**src/rtl/qcs_gpio_evt_pkg.sv**
```systemverilog
// GPIO edge-event arbiter shared types.
// Width limit, event type, arbiter state and event bundle.
package qcs_gpio_evt_pkg;

  localparam int QCS_GPIO_EVT_MAX_WIDTH = 32;

  typedef enum logic {
    EVT_RISE = 1'b0,
    EVT_FALL = 1'b1
  } evt_type_e;

  typedef enum logic {
    ARB_IDLE = 1'b0,
    ARB_HOLD = 1'b1
  } arb_state_e;

  // idx sized for the widest legal pin count
  typedef struct packed {
    logic [4:0] idx;
    evt_type_e  etype;
  } evt_t;

endpackage

```
**src/rtl/qcs_gpio_rr_arb.sv**
```systemverilog
// Combinational round-robin find-first from ptr with an exclude mask.
// Ports: req, ptr, excl in; gnt_idx, gnt_vld out.
module qcs_gpio_rr_arb
  import qcs_gpio_evt_pkg::*;
#(
  parameter int WIDTH = 8,
  parameter int IDXW  = (WIDTH > 1) ? $clog2(WIDTH) : 1
) (
  input  logic [WIDTH-1:0] req,
  input  logic [IDXW-1:0]  ptr,
  input  logic [WIDTH-1:0] excl,
  output logic [IDXW-1:0]  gnt_idx,
  output logic             gnt_vld
);

  logic [IDXW:0] j;

  always_comb begin
    gnt_vld = 1'b0;
    gnt_idx = '0;
    j       = '0;
    for (int k = 0; k < WIDTH; k++) begin
      j = {1'b0, ptr} + (IDXW+1)'(k);
      if (j >= (IDXW+1)'(WIDTH)) begin
        j = j - (IDXW+1)'(WIDTH);
      end
      if (!gnt_vld && req[j[IDXW-1:0]] && !excl[j[IDXW-1:0]]) begin
        gnt_vld = 1'b1;
        gnt_idx = j[IDXW-1:0];
      end
    end
  end

endmodule

```
**src/rtl/qcs_gpio_evt_arb.sv**
```systemverilog
// GPIO edge detector with per-pin pending rise/fall and round-robin event output.
// Ports: clk, rst_n, gpio_i, rise/fall_en_i, evt valid/ready/idx/type, pend_o, ovf_o, ovf_clr_i. Option: QCS_GPIO_EVT_ARB_OVF_EN.
module qcs_gpio_evt_arb
  import qcs_gpio_evt_pkg::*;
#(
  parameter int WIDTH = 8,
  parameter int IDXW  = (WIDTH > 1) ? $clog2(WIDTH) : 1
) (
  input  logic             clk,
  input  logic             rst_n,
  input  logic [WIDTH-1:0] gpio_i,
  input  logic [WIDTH-1:0] rise_en_i,
  input  logic [WIDTH-1:0] fall_en_i,
  output logic             evt_valid_o,
  input  logic             evt_ready_i,
  output logic [IDXW-1:0]  evt_idx_o,
  output logic             evt_type_o,
  output logic [WIDTH-1:0] pend_o,
  output logic [WIDTH-1:0] ovf_o,
  input  logic [WIDTH-1:0] ovf_clr_i
);

  if (WIDTH < 1 || WIDTH > QCS_GPIO_EVT_MAX_WIDTH) begin : g_bad_width
    $fatal(1, "qcs_gpio_evt_arb: WIDTH out of range 1..32");
  end

  logic [WIDTH-1:0] sync1, sync2, prev;
  logic [1:0]       arm;
  logic             arm_done;
  logic [WIDTH-1:0] rp, fp, ff;
  arb_state_e       state;
  evt_t             evt_q;
  logic [IDXW-1:0]  ptr;

  logic             acc;
  logic [IDXW-1:0]  cur_idx, nptr, arb_ptr;
  logic [WIDTH-1:0] sel, excl, clr_r, clr_f;
  logic [WIDTH-1:0] rise_det, fall_det;
  logic [WIDTH-1:0] rp_keep, fp_keep, rp_n, fp_n;
  logic [WIDTH-1:0] rise_new, fall_new, ff_n;
  logic [IDXW-1:0]  gnt_idx;
  logic             gnt_vld;
  evt_type_e        gnt_type;
  logic             unused_evt_idx;

  assign arm_done = (arm == 2'd3);
  assign cur_idx  = evt_q.idx[IDXW-1:0];
  assign unused_evt_idx = ^evt_q.idx;

  always_comb begin
    acc  = (state == ARB_HOLD) && evt_ready_i;
    sel  = '0;
    sel[cur_idx] = 1'b1;
    clr_r = (acc && evt_q.etype == EVT_RISE) ? sel : '0;
    clr_f = (acc && evt_q.etype == EVT_FALL) ? sel : '0;
    nptr  = (cur_idx == IDXW'(WIDTH-1)) ? '0 : cur_idx + 1'b1;
    arb_ptr = acc ? nptr : ptr;
    excl    = acc ? sel : '0;

    rise_det = {WIDTH{arm_done}} & sync2 & ~prev & rise_en_i;
    fall_det = {WIDTH{arm_done}} & ~sync2 & prev & fall_en_i;
    rp_keep  = rp & ~clr_r;
    fp_keep  = fp & ~clr_f;
    rp_n     = rp_keep | rise_det;
    fp_n     = fp_keep | fall_det;
    rise_new = rise_det & ~rp_keep;
    fall_new = fall_det & ~fp_keep;
    // ff=1 means fall is the older of the two pending edges
    ff_n = (fp_n & ~rp_n)
         | (fp_n & rp_n & (rise_new | (~fall_new & ff)));
  end

  qcs_gpio_rr_arb #(
    .WIDTH (WIDTH),
    .IDXW  (IDXW)
  ) u_rr (
    .req     (rp | fp),
    .ptr     (arb_ptr),
    .excl    (excl),
    .gnt_idx (gnt_idx),
    .gnt_vld (gnt_vld)
  );

  assign gnt_type = (fp[gnt_idx] && (ff[gnt_idx] || !rp[gnt_idx]))
                  ? EVT_FALL : EVT_RISE;

  always_ff @(posedge clk) begin
    if (!rst_n) begin
      sync1 <= '0;
      sync2 <= '0;
      prev  <= '0;
      arm   <= '0;
      rp    <= '0;
      fp    <= '0;
      ff    <= '0;
      state <= ARB_IDLE;
      evt_q <= '0;
      ptr   <= '0;
    end else begin
      sync1 <= gpio_i;
      sync2 <= sync1;
      prev  <= sync2;
      if (!arm_done) arm <= arm + 2'd1;
      rp <= rp_n;
      fp <= fp_n;
      ff <= ff_n;
      case (state)
        ARB_IDLE: begin
          if (gnt_vld) begin
            state <= ARB_HOLD;
            evt_q <= '{idx: 5'(gnt_idx), etype: gnt_type};
          end
        end
        ARB_HOLD: begin
          if (evt_ready_i) begin
            ptr <= nptr;
            if (gnt_vld) begin
              evt_q <= '{idx: 5'(gnt_idx), etype: gnt_type};
            end else begin
              state <= ARB_IDLE;
            end
          end
        end
        default: state <= ARB_IDLE;
      endcase
    end
  end

  assign evt_valid_o = (state == ARB_HOLD);
  assign evt_idx_o   = cur_idx;
  assign evt_type_o  = evt_q.etype;
  assign pend_o      = rp | fp;

`ifdef QCS_GPIO_EVT_ARB_OVF_EN
  logic [WIDTH-1:0] ovf_q;
  logic [WIDTH-1:0] ovf_set;

  assign ovf_set = (rise_det & rp_keep) | (fall_det & fp_keep);

  // a new overflow in the clear cycle survives the clear
  always_ff @(posedge clk) begin
    if (!rst_n) ovf_q <= '0;
    else        ovf_q <= (ovf_q & ~ovf_clr_i) | ovf_set;
  end

  assign ovf_o = ovf_q;
`else
  logic unused_ovf_clr;
  assign unused_ovf_clr = ^ovf_clr_i;
  assign ovf_o = '0;
`endif

endmodule
```
**config.mk**
```make
export PLATFORM = ihp-sg13g2
export DESIGN_NAME = qcs_gpio_evt_arb
export DESIGN_NICKNAME = d
export VERILOG_FILES = /design/src/rtl/qcs_gpio_evt_pkg.sv /design/src/rtl/qcs_gpio_rr_arb.sv /design/src/rtl/qcs_gpio_evt_arb.sv
export SDC_FILE = /design/constraint.sdc
export NUM_CORES = 1
export LEC_CHECK = 0
export BUFFER_PORTS_ARGS = -buffer_cell sg13g2_buf_2
export CORE_UTILIZATION = 40
export CTS_CLUSTER_SIZE = 4
export DETAILED_ROUTE_END_ITERATION = 16
export GPL_ROUTABILITY_DRIVEN = 0
export PLACE_DENSITY_LB_ADDON = 0.15
export SETUP_SLACK_MARGIN = 0.5
export SYNTH_ARGS = -nofsm -noshare
export SYNTH_HDL_FRONTEND = slang
export SYNTH_SLANG_ARGS = --single-unit
```
**constraint.sdc**
```tcl
create_clock -name clk -period 2.2 [get_ports clk]
set_clock_uncertainty 0.1 [all_clocks]
set_input_delay 0.11 -clock clk [delete_from_list [all_inputs] [get_ports clk]]
set_output_delay 0.11 -clock clk [all_outputs]
set_load 0.03 [all_outputs]
```
== Word-level counts from Yosys, hierarchy flattened ==
Index checks and enable logic that the tools add are counted.

* Equal/unequal tests: 3
* Multiplexer cells: 76
* Reductions and logical operators: 38
* Bitwise operators: 29
* $add $sub $neg: 17
* Magnitude comparators: 19

{| class="wikitable"
|+ Operator list
! kind !! count
|-
| 8-bit AND || 14
|-
| 8-bit NOT || 8
|-
| 1-bit binary-select mux with 3-bit select || 19
|-
| 3-bit 2-to-1 mux || 18
|-
| 3-bit by 4-bit less-than comparator with 1-bit output, second input constant || 10
|-
| 8-bit OR || 5
|-
| 1-bit 2-to-1 mux || 31
|-
| 4-bit greater-or-equal comparator, second input constant || 7
|-
| 8-bit 2-to-1 mux || 3
|-
| 3-bit by 1-bit subtractor with 3-bit output, second input constant || 8
|-
| 1-bit logical AND || 20
|-
| 3-bit by 3-bit adder with 4-bit output, second input constant || 4
|-
| 1-bit zero test || 16
|-
| 6-bit 2-to-1 mux || 2
|-
| 6-bit one-hot mux with 2 select lines || 1
|-
| 3-bit by 2-bit adder with 4-bit output, second input constant || 2
|-
| 3-bit by 1-bit adder with 4-bit output, second input constant || 1
|-
| 3-bit by 4-bit greater-or-equal comparator with 1-bit output, second input constant || 1
|-
| 3-bit by 1-bit adder with 3-bit output, second input constant || 1
|-
| 1-bit demux with 3-bit select || 1
|-
| 3-bit == test, second input constant || 1
|-
| 3-bit by 1-bit greater-or-equal comparator with 1-bit output, second input constant || 1
|-
| 2-bit by 1-bit adder with 2-bit output, second input constant || 1
|-
| 2-bit == test, second input constant || 1
|-
| other kinds (5) || 6
|}

* Logic and storage cells: 193
* Register bits: 60
* Bits of input ports: 35
* Output and inout port bits: 21

== Depth between registers and ports, before layout ==
Gate-level depths: netlist (run 1).

* Depth in word-level cells: 47
* Gate-level depth with buffers: 13
* Gate-level depth less buffers: 11

== Hierarchy ==
A second synthesis (run 1) with hierarchy kept.

* Cells, all modules: 405
* Area total of the unflattened synthesis: 6,291.5 um2

{| class="wikitable"
|+ Modules (own cells, without submodules)
! module !! area each (um2) !! sequential area each (um2) !! times used !! cells each
|-
| qcs_gpio_evt_arb || 4,878.5 || 2,841.4 || 1 || 279
|-
| qcs_gpio_rr_arb || 1,413.0 || 0.0 || 1 || 126
|}

== Least setup slack after synthesis (run 1) ==
OpenSTA, ideal clock, no wires.

* Path kind: reg-to-reg
* Start point: register evt_q, in the netlist evt_idx_o[0]
* End point: register evt_q, in the netlist evt_type_o
* Cell stages (with the launch flop): 13
* Path buffers: 1
* Library setup time: 0.123 ns
* Required time: 1.977 ns
* Period minus slack after synthesis: 2.424 ns
* Setup slack: -0.224 ns
* Data arrival time: 2.201 ns
* Cell sequence: dfrbpq_1 > nand2_2 > xor2_1 > o21ai_1 > buf_8 > xnor2_1 > mux2_2 > nor3_1 > a21oi_1 > a22oi_1 > mux4_1 > mux2_1 > a21oi_2

* Cells in the longest elaborated chain, start to end: 47
* Elaborated cells between the ends (all ways): 132
* Classes of those cells: 16 x add/sub; 10 x order compare; 1 x eq/ne; 71 x mux; 34 x reduce/logical

{| class="wikitable"
|+ RTL lines
! item !! line !! source
|-
| start: declaration || qcs_gpio_evt_arb.sv:32 || <nowiki>evt_t evt_q;</nowiki>
|-
| start signal: assignment || qcs_gpio_evt_arb.sv:111 || <nowiki>evt_q <= '{idx: 5'(gnt_idx), etype: gnt_type};</nowiki>
|-
| start signal: assignment || qcs_gpio_evt_arb.sv:118 || <nowiki>evt_q <= '{idx: 5'(gnt_idx), etype: gnt_type};</nowiki>
|-
| branches (longest 44 deep; another with 3-bit by 1-bit adder with 4-bit output) || n/a ||
|-
| 6-bit 2-to-1 mux (*) || qcs_gpio_evt_arb.sv:109, qcs_gpio_evt_arb.sv:117 ||
|-
| 6-bit 2-to-1 mux || qcs_gpio_evt_arb.sv:115 || <nowiki>if (evt_ready_i) begin</nowiki>
|-
| 6-bit one-hot mux with 2 select lines (*) || qcs_gpio_evt_arb.sv:107 || <nowiki>case (state)</nowiki>
|}

Every way passes the cells marked *. The select of a mux whose other input is x is not followed.
A chain may end at the register's enable or synchronous reset.

== Worst setup path in the final report (run 1) ==
* Start point: register state (netlist: evt_valid_o)
* End point: register evt_q, in the netlist evt_type_o

* Cells in the longest elaborated chain, start to end: 46
* Elaborated cells between the ends (all ways): 127
* Classes of those cells: 15 x add/sub; 8 x order compare; 1 x eq/ne; 68 x mux; 1 x bitwise; 34 x reduce/logical

{| class="wikitable"
|+ RTL lines
! item !! line !! source
|-
| start: declaration || qcs_gpio_evt_arb.sv:31 || <nowiki>arb_state_e state;</nowiki>
|-
| start signal: assignment || qcs_gpio_evt_arb.sv:96 || <nowiki>state <= ARB_IDLE;</nowiki>
|-
| start signal: assignment || qcs_gpio_evt_arb.sv:110 || <nowiki>state <= ARB_HOLD;</nowiki>
|-
| start signal: assignment || qcs_gpio_evt_arb.sv:120 || <nowiki>state <= ARB_IDLE;</nowiki>
|-
| branches (longest 46 deep; another with 3-bit by 1-bit adder with 4-bit output) || n/a ||
|}

Several ways; the timed one is not identified. The select of a mux whose other input is x is not followed.

==> flow_summary.toml, run 1 <==
[yosys]
synth_cell_types = 35
ys.flop_type = "dfrbpq_1"
yosysWarnings = 1
syn_avg_cell_area_um2 = 16.6
syn_inst = 375
syn-cell-area_um2 = 6220
synth_seq_cells = 58
yosysSeqAreaShare_pct = 45.7

[grt]
grt_pass1_vias = 3158
grt_pass1_wl_um = 20100
grt_overflow = 0
track_usage_pct = 6.90
grt_max_degree = 17
antenna_found_initial = 0

[floorplan]
initial_utilization_pct = 41.3
io_pins = 56
core_region_area_um2 = 15000
die_w_um = 160
tap_cells = 0
rows = 32
die_height_um = 160
die_area_um2 = 25500

[worst_setup_path]
crit_family = "multiplexers"
end_kind = "register"
worstPathCellList = "nand2_2 > buf_1 > mux2_2 > buf_8 > nor2_2 > xnor2_1 > mux2_2 > nor3_2 > a21oi_2 > a22oi_1 > buf_2 > mux4_1 > mux2_1 > a21oi_2"
rr_startpoint = "evt_valid_o"
crit_type = "reg -> reg"
crit_fanout = 6
path_buf_inv = 3
startpoint = "evt_valid_o"
slowest_stage = "mux2_2"
critPathArrivalTime_ns = 2.31
cp.required_ns = 2.31
slowest_delay_ns = 0.24
crit_path_start_kind = "register"

[clock_network]
clkSinkCount = 58
cts_buffers = 17
clk_pin_slew_ns = 0.03
tritoncts = "built"
root_buffer = "buf_4"
clockBufferDepth = 2
clk_latency_ns = 0.33
htreeDepth = 4

[placement]
port_buffers = 39
post_dp_cell_area_um2 = 7310
dp.cells = 515
dp_hpwl_um = 9700

[finish]
drive_gt1_share_pct = 17.1
num-nets-final = 612
post_layout_nonfiller_instances = 590
antenna_cells = 0
final_area_um2 = 8410
area_growth_syn_to_layout_pct = 35.3

[power_and_ir_drop]
seq_power_share_pct = 55.7
combinationalPowerShare_pct = 9.4
p_clk_share_pct = 34.9
intPower_mw = 2.20
leakage_nw = 467
switching_share_pct = 16.8
irDropWorstVdd_mv = 3.29
p_per_area_nw_per_um2 = 314
p_sw_uw = 444
finalPower_mw = 2.64

[timing]
drv_fanout = 1
drv_slew = 0
max_slew.worst_pin.slew_ns = 0.261
fin_crit_ns = 2.20
hold_violations = 0
holdWs_ns = 0.0455
fin_setup_tns_ns = 0
period_share_pct = 99.8
finalSetupViolCount = 0
max_freq_mhz = 456
rsz0062_at_grt = "true"
max_slew_margin_pct = 89.6

[flow_run]
cap_violations = 0

[route]
wl_metal3_um = 5110
wirelength_um = 12400
remaining_drc_errors = 0
drt_first_pass_iters = 4
drt_iter0_drc = 149
route.metal4.wl_um = 262
wl_metal2_um = 7050
avgViaCountPerCell = 5.20
num_vias = 3067
antenna_left = 0
post_drt_wl_per_cell_um = 21.0

[worst_hold_path]
hp-class = "in -> reg"
min-delay-start = "evt_ready_i"

[run_status]
status = "finished with violations"
violations = "max-fanout violations"
==> cell families (layout without fill, tap and decap cells) <==
kind of cell	count (synthesis)	count (layout)	synth area share, %
buffers and inverters	61	212	7.68
XOR/XNOR	5	5	1.17
AND/OR/NAND/NOR	137	137	19.3
flip-flops	58	58	45.7
multiplexers	37	37	14.2
AO/OA/AOI/OAI	75	75	11.6
other	2	66	0.234
==> tightest hold or removal path, delay by kind of cell <==
family,cells,cell delay (ns)
buffers and inverters,2,0.12
AND/OR/NAND/NOR,3,0.20
==> worst paths after layout <==
kind	to	slack [ns]	cells past startpoint
worst max-delay path	evt_type_o	0.005	14
worst max register to register	evt_type_o	0.005	14
worst min register to register	sync2[3]	0.16	1
worst min-delay path	evt_valid_o	0.05	5
==> cell usage in the layout (no fill, tap or decap), drive strengths merged <==
master / netlist / routed
nand4: 9 / 9
and2: 34 / 34
nand3b: 3 / 3
inv: 39 / 45
xnor2: 3 / 3
nand2: 24 / 24
nor2: 36 / 36
dfrbpq: 58 / 58
dlygate4sd3: 0 / 25
nor2b: 10 / 10
tielo: 1 / 8
mux4: 10 / 10
nor3: 11 / 11
a21o: 2 / 2
nor4: 2 / 2
tiehi: 1 / 58
buf: 22 / 142
mux2: 27 / 27
nand3: 2 / 2
a22oi: 8 / 8
nand2b: 5 / 5
or2: 1 / 1
a21oi: 24 / 24
a221oi: 3 / 3
xor2: 2 / 2
o21ai: 38 / 38
==> power by group through the flow <==
| stage | Clock (mW) | Combinational (mW) | Sequential, mW |
|---|---|---|---|
| 6_report | 0.922 | 0.248 | 1.47 |
| 5_1_grt | 0.993 | 0.270 | 1.47 |
| 3_5_place_dp | 0 | 0.202 | 1.48 |
| 2_1_floorplan | 0 | 0.144 | 1.49 |
| 4_1_cts | 0.944 | 0.238 | 1.47 |
| 3_3_place_gp | 0 | 0.199 | 1.48 |
==> synthesized netlist by cell type (5+ instances only) <==
master	number	area share, %
a22oi_1	8	1.4
nor2_1	34	4.0
and2_1	33	4.8
nand4_1	9	1.6
nand2b_1	5	0.73
buf_1	13	1.5
buf_8	5	1.9
a21oi_1	23	3.4
inv_1	39	3.4
mux2_2	8	2.6
dfrbpq_1	58	46
nand2_1	22	2.6
mux2_1	19	5.5
nor2b_1	8	1.2
nor3_1	11	1.6
o21ai_1	38	5.5
mux4_1	10	6.1
==> layout make-up <==
cell class,count,area [um^2]
Fill cell,841,6630
Multi-Input combinational cell,254,2940
Sequential cell,58,2850
Timing Repair Buffer,141,1440
Tie cell,66,479
Clock buffer,26,457
Inverter,39,212
Clock inverter,6,32.7
==> routing by layer <==
layer	share of wire (%)	up-vias	global-route usage, %
Metal4	2.1	0	0
Metal5	0	-	0
Metal1	-	1679	-
Metal2	57	1331	18.4
Metal3	41	57	10.2
==> stage by stage <==
stage / worst slack, ns / utilization (%)
after floorplan: -0.0736 / -
after global placement: -0.0200 / 48.6
after detailed placement: -0.0728 / 48.6
after CTS: 0.0188 / 55.3
after global routing: -0.136 / 55.9
final: 0.00469 / 55.9
==> state kept, by name, indices dropped and copies added (netlist names) <==
signal,cells
ff,8
fp,8
prev,8
rp,8
sync1,8
sync2,8
evt_idx_o,3
ptr,3
arm,2
evt_type_o,1
evt_valid_o,1
==> repair_timing <==
action                                  CTS  global route
gates cloned                              0             0
hold endpoints to repair                 30             0
setup buffers                            11             7
endpoints found under the setup margin    5             5
pin swaps                                 7             4
hold buffers                             25             0
resized for setup                         5             6
Note: power is estimated with default switching activity, not from simulation.
==> run 2, diff against run 1 <==
- clock period: 2.2 -> 2.65 ns (I/O delays scaled with it)
==> run 2 against run 1 <==
Compared with the run above:
- the run still ends with max-fanout violations unresolved
- flip-flop and latch count unchanged
- sequential share of layout area rose by 0.059 points
- final cell count decreased by 1.0%
- non-clock buffer count down 6
- critical path type unchanged
- critical endpoint unchanged
- largest power group unchanged
- highest routed layer unchanged
==> flow_summary.toml, run 2 (synthesis gave the netlist of run 1 again) <==
[timing]
drv_slew = 0
fin_setup_tns_ns = 0
max_freq_mhz = 436
rsz0062_at_grt = "true"
max_slew_margin_pct = 91.1
max_slew.worst_pin.slew_ns = 0.223
finalSetupViolCount = 0
drv_fanout = 1
fin_crit_ns = 2.29
hold_violations = 0
setup_ws_ns = 0.357
period_share_pct = 86.5

[finish]
area_growth_syn_to_layout_pct = 35.0
antenna_cells = 0
final_common_cell = "buf_1"
regArea_um2 = 2850
num-nets-final = 606
final_cell_mix = "63 x buf_1, 58 x tiehi, 55 x dfrbpq_1"
fillers = 837
multiInputGateArea_um2 = 2940
drive_gt1_share_pct = 18.5

[floorplan]
die_height_um = 160
tap_cells = 0
io_pins = 56
die_area_um2 = 25500
core_region_area_um2 = 15000
rows = 32
initial_utilization_pct = 41.3
die_w_um = 160

[worst_setup_path]
crit_path_start_kind = "register"
startpoint = "evt_idx_o[0]"
crit_type = "reg -> reg"
reg2reg_slack_ns = 0.36
critPathArrivalTime_ns = 2.40
cp.required_ns = 2.76
crit_fanout = 6
end_kind = "register"
r2r_cells = 15
rr_startpoint = "evt_idx_o[0]"
worstReg2RegEnd = "evt_type_o"

[clock_network]
tritoncts = "built"
clockBufferDepth = 2
root_buffer = "buf_4"
cts_buffers = 17
htreeDepth = 4
clk_pin_slew_ns = 0.03
clk_latency_ns = 0.33
clkSinkCount = 58

[grt]
grt_max_degree = 17
grt_pass1_wl_um = 20200
grt_pass1_vias = 3221
grt_overflow = 0
track_usage_pct = 6.90
antenna_found_initial = 0

[route]
antenna_left = 0
drt_first_pass_iters = 4
drt_iter0_drc = 240
post_drt_wl_per_cell_um = 21.7
wirelength_um = 12700
remaining_drc_errors = 0
avgViaCountPerCell = 5.29
num_vias = 3088

[placement]
dp_hpwl_um = 9190
port_buffers = 39
dp_slack_ns = 0.146

[power_and_ir_drop]
p_per_area_nw_per_um2 = 262
finalPower_mw = 2.20
leakage_nw = 465
irDropWorstVdd_mv = 2.24

[flow_run]
cap_violations = 0

[worst_hold_path]
min_path_cells = 5
worst_hold_path.endpoint = "fp[4]"
min-delay-start = "fall_en_i[4]"
hp-class = "in -> reg"

[run_status]
violations = "max-fanout violations"
status = "finished with violations"
==> run 2: layout make-up <==
cell class	count	area share [%]
tie	66	5.71
inverter	39	2.55
clock buffer	26	5.45
multi-input combinational	254	35.1
clock inverter	6	0.389
sequential	58	33.9
timing repair buffer	135	16.9
==> run 2: through the flow <==
stage / cells / util, % / cell area [um^2] / hold WS [ns]
2_1_floorplan: 439 / - / 6720 / 0.124
3_3_place_gp: 479 / 46.5 / 6990 / 0.150
3_5_place_dp: 479 / 46.5 / 6990 / 0.154
4_1_cts: 563 / 54.0 / 8120 / 0.00105
5_1_grt: 584 / 55.8 / 8390 / 0.0209
6_report: 584 / 55.8 / 8390 / 0.00749
==> run 2: critical path, stage by stage (launching register included) <==
cell and delay [ns]:
dfrbpq_2 0.21, xor2_1 0.12, o21ai_1 0.11, buf_2 0.15
buf_1 0.09, nor2_2 0.04, xnor2_1 0.12, buf_2 0.11
mux2_2 0.20, nor3_2 0.14, a21oi_2 0.10, a22oi_1 0.10
buf_2 0.12, mux4_1 0.23, mux2_1 0.14, a21oi_2 0.07
==> run 2: what timing repair did <==
action / 4_1_cts / 5_1_grt
setup endpoints to repair: 4 / 4
gates resized for setup: 8 / 18
pin swaps: 15 / 17
hold buffers: 25 / 0
hold endpoints to repair: 26 / 0
setup buffers: 27 / 21
==> run 2: worst max path at each step <==
stage | end | slack [ns] | depth (start not counted)
6_report | evt_type_o | 0.36 | 15
3_5_place_dp | evt_type_o | 0.15 | 11
2_1_floorplan | evt_type_o | 0.37 | 12
3_3_place_gp | evt_type_o | 0.18 | 11
5_1_grt | evt_type_o | 0.22 | 15
4_1_cts | evt_type_o | 0.42 | 13
==> run 2: where the power goes <==
group	total (mW)	switching, mW	internal [mW]
registers	1.22	0.0102	1.21
clock network	0.766	0.267	0.499
logic	0.208	0.0933	0.114
==> run 2: routing by layer <==
layer,vias up,GRT usage (%),wire length (um)
Metal1,1666,-,-
Metal5,-,0,0
Metal4,0,0.0178,289
Metal2,1365,18.7,7300
Metal3,57,9.99,5080
